[config.mk]
export PLATFORM = asap7
export DESIGN_NAME = alu_operand_regfile
export DESIGN_NICKNAME = d
export VERILOG_FILES = /design/src/rtl/alu_operand_regfile.sv
export SDC_FILE = /design/constraint.sdc
export NUM_CORES = 2
export LEC_CHECK = 0
export ABC_AREA = 1
export BUFFER_PORTS_ARGS = -buffer_cell BUFx2_ASAP7_75t_R
export CORE_ASPECT_RATIO = 0.9
export CORE_UTILIZATION = 55
export CORNER = WC
export CTS_BUF_LIST = BUFx16f_ASAP7_75t_R
export DETAILED_ROUTE_END_ITERATION = 10
export HOLD_SLACK_MARGIN = 12.0
export PLACE_DENSITY = 0.79
export SLEW_MARGIN = 20
export SYNTH_ARGS = -nofsm -noshare
export SYNTH_HDL_FRONTEND = slang
export SYNTH_SLANG_ARGS = --single-unit
[constraint.sdc]
# times in ps, capacitances in fF
create_clock -name clk -period 835 [get_ports clk]
set_input_delay 125.25 -clock clk [delete_from_list [all_inputs] [get_ports clk]]
set_output_delay 125.25 -clock clk [all_outputs]
set_load 0.5 [all_outputs]
[src/rtl/alu_operand_regfile.sv]
// Register file, busy scoreboard and single-entry operand slot feeding the ALU.
// Same-cycle writebacks are bypassed into the issued operands and clear busy before the hazard check.
module alu_operand_regfile #(
    parameter int XLEN = 32,
    parameter int NREG = 32,
    parameter int AW   = 5
) (
    input  logic            clk,
    input  logic            rst_n,
    input  logic            iss_valid,
    output logic            iss_ready,
    input  logic [AW-1:0]   iss_rs1_addr,
    input  logic [AW-1:0]   iss_rs2_addr,
    input  logic [AW-1:0]   iss_rd_addr,
    input  logic            iss_rd_we,
    output logic            op_valid,
    input  logic            op_ready,
    output logic [XLEN-1:0] rs1,
    output logic [XLEN-1:0] rs2,
    output logic [AW-1:0]   op_rd_addr,
    output logic            op_rd_we,
    input  logic            wb_valid,
    input  logic [AW-1:0]   wb_addr,
    input  logic [XLEN-1:0] wb_data
);

    typedef enum logic {EMPTY = 1'b0, FULL = 1'b1} slot_t;

    slot_t                state;
    logic [XLEN-1:0]      regs [NREG];
    logic [NREG-1:0]      busy;
    logic [NREG-1:0]      wb_clr;
    logic [NREG-1:0]      eff_busy;
    logic [XLEN-1:0]      rd1_val;
    logic [XLEN-1:0]      rd2_val;
    logic                 hazard;
    logic                 slot_free;
    logic                 accept;

    assign op_valid = (state == FULL);

    always_comb begin
        wb_clr = '0;
        if (wb_valid) begin
            wb_clr[wb_addr] = 1'b1;
        end
    end

    assign eff_busy  = busy & ~wb_clr;
    assign hazard    = (iss_rd_we && eff_busy[iss_rd_addr])
                     || eff_busy[iss_rs1_addr] || eff_busy[iss_rs2_addr];
    assign slot_free = !op_valid || op_ready;
    assign iss_ready = slot_free && !hazard;
    assign accept    = iss_valid && iss_ready;

    always_comb begin
        rd1_val = '0;
        rd2_val = '0;
        if (iss_rs1_addr != '0) begin
            rd1_val = (wb_valid && wb_addr == iss_rs1_addr) ? wb_data : regs[iss_rs1_addr];
        end
        if (iss_rs2_addr != '0) begin
            rd2_val = (wb_valid && wb_addr == iss_rs2_addr) ? wb_data : regs[iss_rs2_addr];
        end
    end

    always_ff @(posedge clk) begin
        if (!rst_n) begin
            for (int unsigned i = 0; i < NREG; i++) begin
                regs[i] <= '0;
            end
            busy       <= '0;
            state      <= EMPTY;
            rs1        <= '0;
            rs2        <= '0;
            op_rd_addr <= '0;
            op_rd_we   <= 1'b0;
        end else begin
            if (wb_valid) begin
                if (wb_addr != '0) begin
                    regs[wb_addr] <= wb_data;
                end
                busy[wb_addr] <= 1'b0;
            end
            // Placed after the writeback clear so a newly issued owner keeps rd busy.
            if (accept && iss_rd_we && iss_rd_addr != '0) begin
                busy[iss_rd_addr] <= 1'b1;
            end

            case (state)
                EMPTY: if (accept) state <= FULL;
                FULL:  if (!accept && op_ready) state <= EMPTY;
                default: state <= EMPTY;
            endcase

            if (accept) begin
                rs1        <= rd1_val;
                rs2        <= rd2_val;
                op_rd_addr <= iss_rd_addr;
                op_rd_we   <= iss_rd_we;
            end
        end
    end

endmodule

==> summary.md <==
| Metric | Value |
|---|---|
| Cell area after synthesis | 949 um2 |
| Clock power frac | 0.343 |
| Crit-path cells | BUFx2 > INVx3 > NAND3x2 > NOR2x2 > AOI21x1 > NOR2x1 > INVx1 > NAND2x1 > AOI21x1 > NOR2x1 > AOI21x1 > NOR2x1 > OAI21x1 > NOR2x1 > BUFx2 |
| Syn Inst Count | 7991 |
| Core Area | 1710 um2 |
| FILL cells | 7950 |
| Avg Cell Area, Syn | 0.119 um2 |
| Violated checks | slew limit |
| Drt drc | 0 |
| Synth area leader | DFFHQNx1 |
| Fmax | 1.28 GHz |
| HP Class | primary input to flop |
| Post-synthesis sequential area ratio | 0.336 |
| Clock Tree Root | BUFx16f |
| Worst R2R Setup Slack | 240 ps |
| Crit path max-delay family | simple AND/OR/NAND/NOR gates |
| Post-CTS Setup Bufs | 0 |
| CP max FO | 11 |
| Nets@finish | 6681 |
| Synth Flop Type | DFFHQNx1 |
| Die Ht | 41.4 um |
| Drt wl/cell | 4.34 um |
| Post-Route Setup TNS | 0 ps |
| Arrival time worst endpoint | 656 ps |
| Vias in the first global route | 63600 |
| Routed Antenna Nets | 0 |
| CP Capture Type | output port |
| Routed wl M4 | 7860 um |
| Layout Skew | 14.9 ps |
| Share of cells above drive strength 1 | 0.192 |
| Unrepaired setup endpoints after global routing | no |
| Full die area | 1900 um2 |
| Critical Path RT | 710 ps |
| Sink Count | 1095 |
| Final period utilization | 0.935 |
| CP dominant cell by count | NOR2x1 |
| M2 wire length | 7240 um |
| Synth Net Count | 8049 |
| CTS Hold Bufs | 0 |
| Cts repair resizes | 0 |
| Nature of the critical path startpoint | primary input |
| Clock Latency Late Sink | 132 ps |
| Hold Fails Final Rpt | 0 |
| Power density cells | 2880 nW/um2 |
| Boundary pin count | 130 |
| Aggregate global routing overflow | 0 |
| First-pass GRT wire length | 41800 um |
| Vias per cell | 10.9 |
| Sw Share | 0.286 |
| GP Congestion | 0.624 |
| Pleak | 10.0 uW |
| Final HPWL DP | 17500 um |
| WP buf/inv | 4 |
| Effective utilization at floorplan | 0.554 |
| DR pass1 iterations | 7 |
| Die Wd | 45.8 um |
| Reg power frac | 0.491 |
| Longest Clk Path Bufs | 3 |
| CP Class | primary input to output port |
| Largest net degree at the start of global routing | 143 |
| CTS tree | built |
| Site Rows | 145 |
| Clock period minus worst slack | 781 ps |
| Final setup violation count | 0 |
| Outcome | complete, but fails checks |
| DRT iter0 DRCs | 3047 |
| Cts bufs inserted | 58 |
| Utilization after layout | 0.518 |
| NetSw | 730 uW |
| Relative slew slack | -0.366 |
| M3 WL post-DR | 13500 um |
| Yosys warning total | 1 |
| Port Buffer Count | 129 |
| Max Slew Vio Count | 72 |
| Power share of the combinational group | 0.166 |
| Overall Global Routing Usage | 0.184 |
| Synth cell types | 40 |
| Final WS setup | 54.0 ps |
| Place WS | 28.4 ps |
| Max IR drop VDD | 1.99 mV |
| Maxcap violations | 0 |
| # diodes | 0 |
| Seq cells post-synth | 1095 |
| Area contributors post-synth | DFFHQNx1 (34%), BUFx2 (14%), AO32x1 (13%), OA21x2 (6.7%), INVx1 (5.5%) |
| Via Count | 76900 |
| H-tree depth | 2 |
| Detailed Route WL | 30500 um |
| Async S/R FF share, synth | 0 |
| Area grow syn2layout | -6.45% |
| P_int | 1810 uW |
| CP peak stage delay | 78 ps |
| CP max stage cell | BUFx2 |
| Synth top area share | 0.336 |
| Slew at the pin closest to its max-slew limit | 437 ps |
| CTS clk-pin slew, worst paths | 23 ps |
-- state kept, by name, indices dropped and copies added, names as in the netlist --
register and cells:
regs 992, op_valid 1, busy 32, op_rd_we 1, rs2 32, op_rd_addr 5
rs1 32
-- worst register-to-register path: cells and delay by family (launching register included) --
kind | cells | stage delay (ps)
buffers and inverters | 3 | 137
DFF | 1 | 75
and+or+nand+nor | 6 | 224
AOI/OAI and AO/OA | 5 | 126
-- synth_stat cells, types with 83 or more instances --
cell	instances
BUFx2	1787
INVx1	1186
DFFHQNx1	1095
AO32x1	1030
OA21x2	625
AO21x1	501
NAND2x1	347
AOI21x1	311
AO221x1	263
NOR2x1	146
AOI221x1	142
OAI21x1	99
AO22x1	83
-- stage by stage --
step | total power [uW] | instances | hold WS (ps) | area [um2]
finish | 2550 | 7035 | 49.8 | 888
CTS | 2520 | 7026 | 39.0 | 885
detailed placement | 1700 | 6917 | 78.8 | 861
global route | 2580 | 7035 | 42.8 | 888
global placement | 1700 | 6914 | 78.3 | 861
floorplan | 1620 | 7991 | 75.6 | 949
-- metal layers --
layer,track usage,part of all wire
M2,0.372,0.24
M3,0.355,0.44
M4,0.120,0.26
M5,0.0547,0.054
M6,0.00492,0.0064
M7,0.00216,0.0022
-- logic make-up after synthesis --
logic type,after synthesis,synth area share
compound gates,3238,0.401
xor+xnor,10,0.00169
buf+inv,3009,0.196
flops,1095,0.336
simple gates,639,0.0653
-- layout by cell type (no fill, tap or decap), types with 5 or more instances in the layout --
cell / n
NAND3x1: 47
NAND2x1: 347
XNOR2x2: 10
AO221x1: 263
BUFx3: 60
DFFHQNx1: 1095
OA22x2: 7
OR4x1: 8
BUFx2: 219
NOR3x1: 7
BUFx16f: 69
AO21x1: 501
OAI21x1: 99
INVx4: 5
NOR2x1: 146
OR3x1: 7
BUFx5: 41
AOI221x1: 142
AND2x2: 26
NOR2x2: 9
OA221x2: 7
INVx2: 38
OA211x2: 70
AO22x1: 83
INVx1: 1175
OA21x2: 625
OAI22x1: 19
INVx3: 16
AO32x1: 1030
AND3x1: 28
AOI211x1: 33
BUFx6f: 51
AOI21x1: 311
AOI22x1: 46
-- area by class of cell --
type	count	area, um2	area share
multi-input combinational	3887	444	0.500
sequential	1095	319	0.360
inverter	1197	53.2	0.0599
timing repair buffer	384	36.8	0.0415
clock buffer	65	20.8	0.0235
tap	363	10.6	0.0119
clock inverter	44	3.05	0.00343
-- path summary, 6_finish.rpt --
check                            from                        end  cells past startpoint
hold / removal            wb_data[17]  regs[9][17]$_SDFFCE_PN0P_                      2
setup reg to reg  busy[18]$_SDFF_PN0_        rs1[5]$_SDFFE_PN0P_                     14
setup / recovery           wb_addr[4]                  iss_ready                     15
hold reg to reg   rs2[7]$_SDFFE_PN0P_        rs2[7]$_SDFFE_PN0P_                      1
-- power by group through the flow --
stage                     combinational, uW  sequential [uW]  clock (uW)
after global routing                    424             1250         899
after CTS                               402             1260         862
after detailed placement                401             1300           0
final                                   423             1250         877
after floorplan                         323             1300           0
after global placement                  399             1300           0
Power figures use the tool's default switching activity.
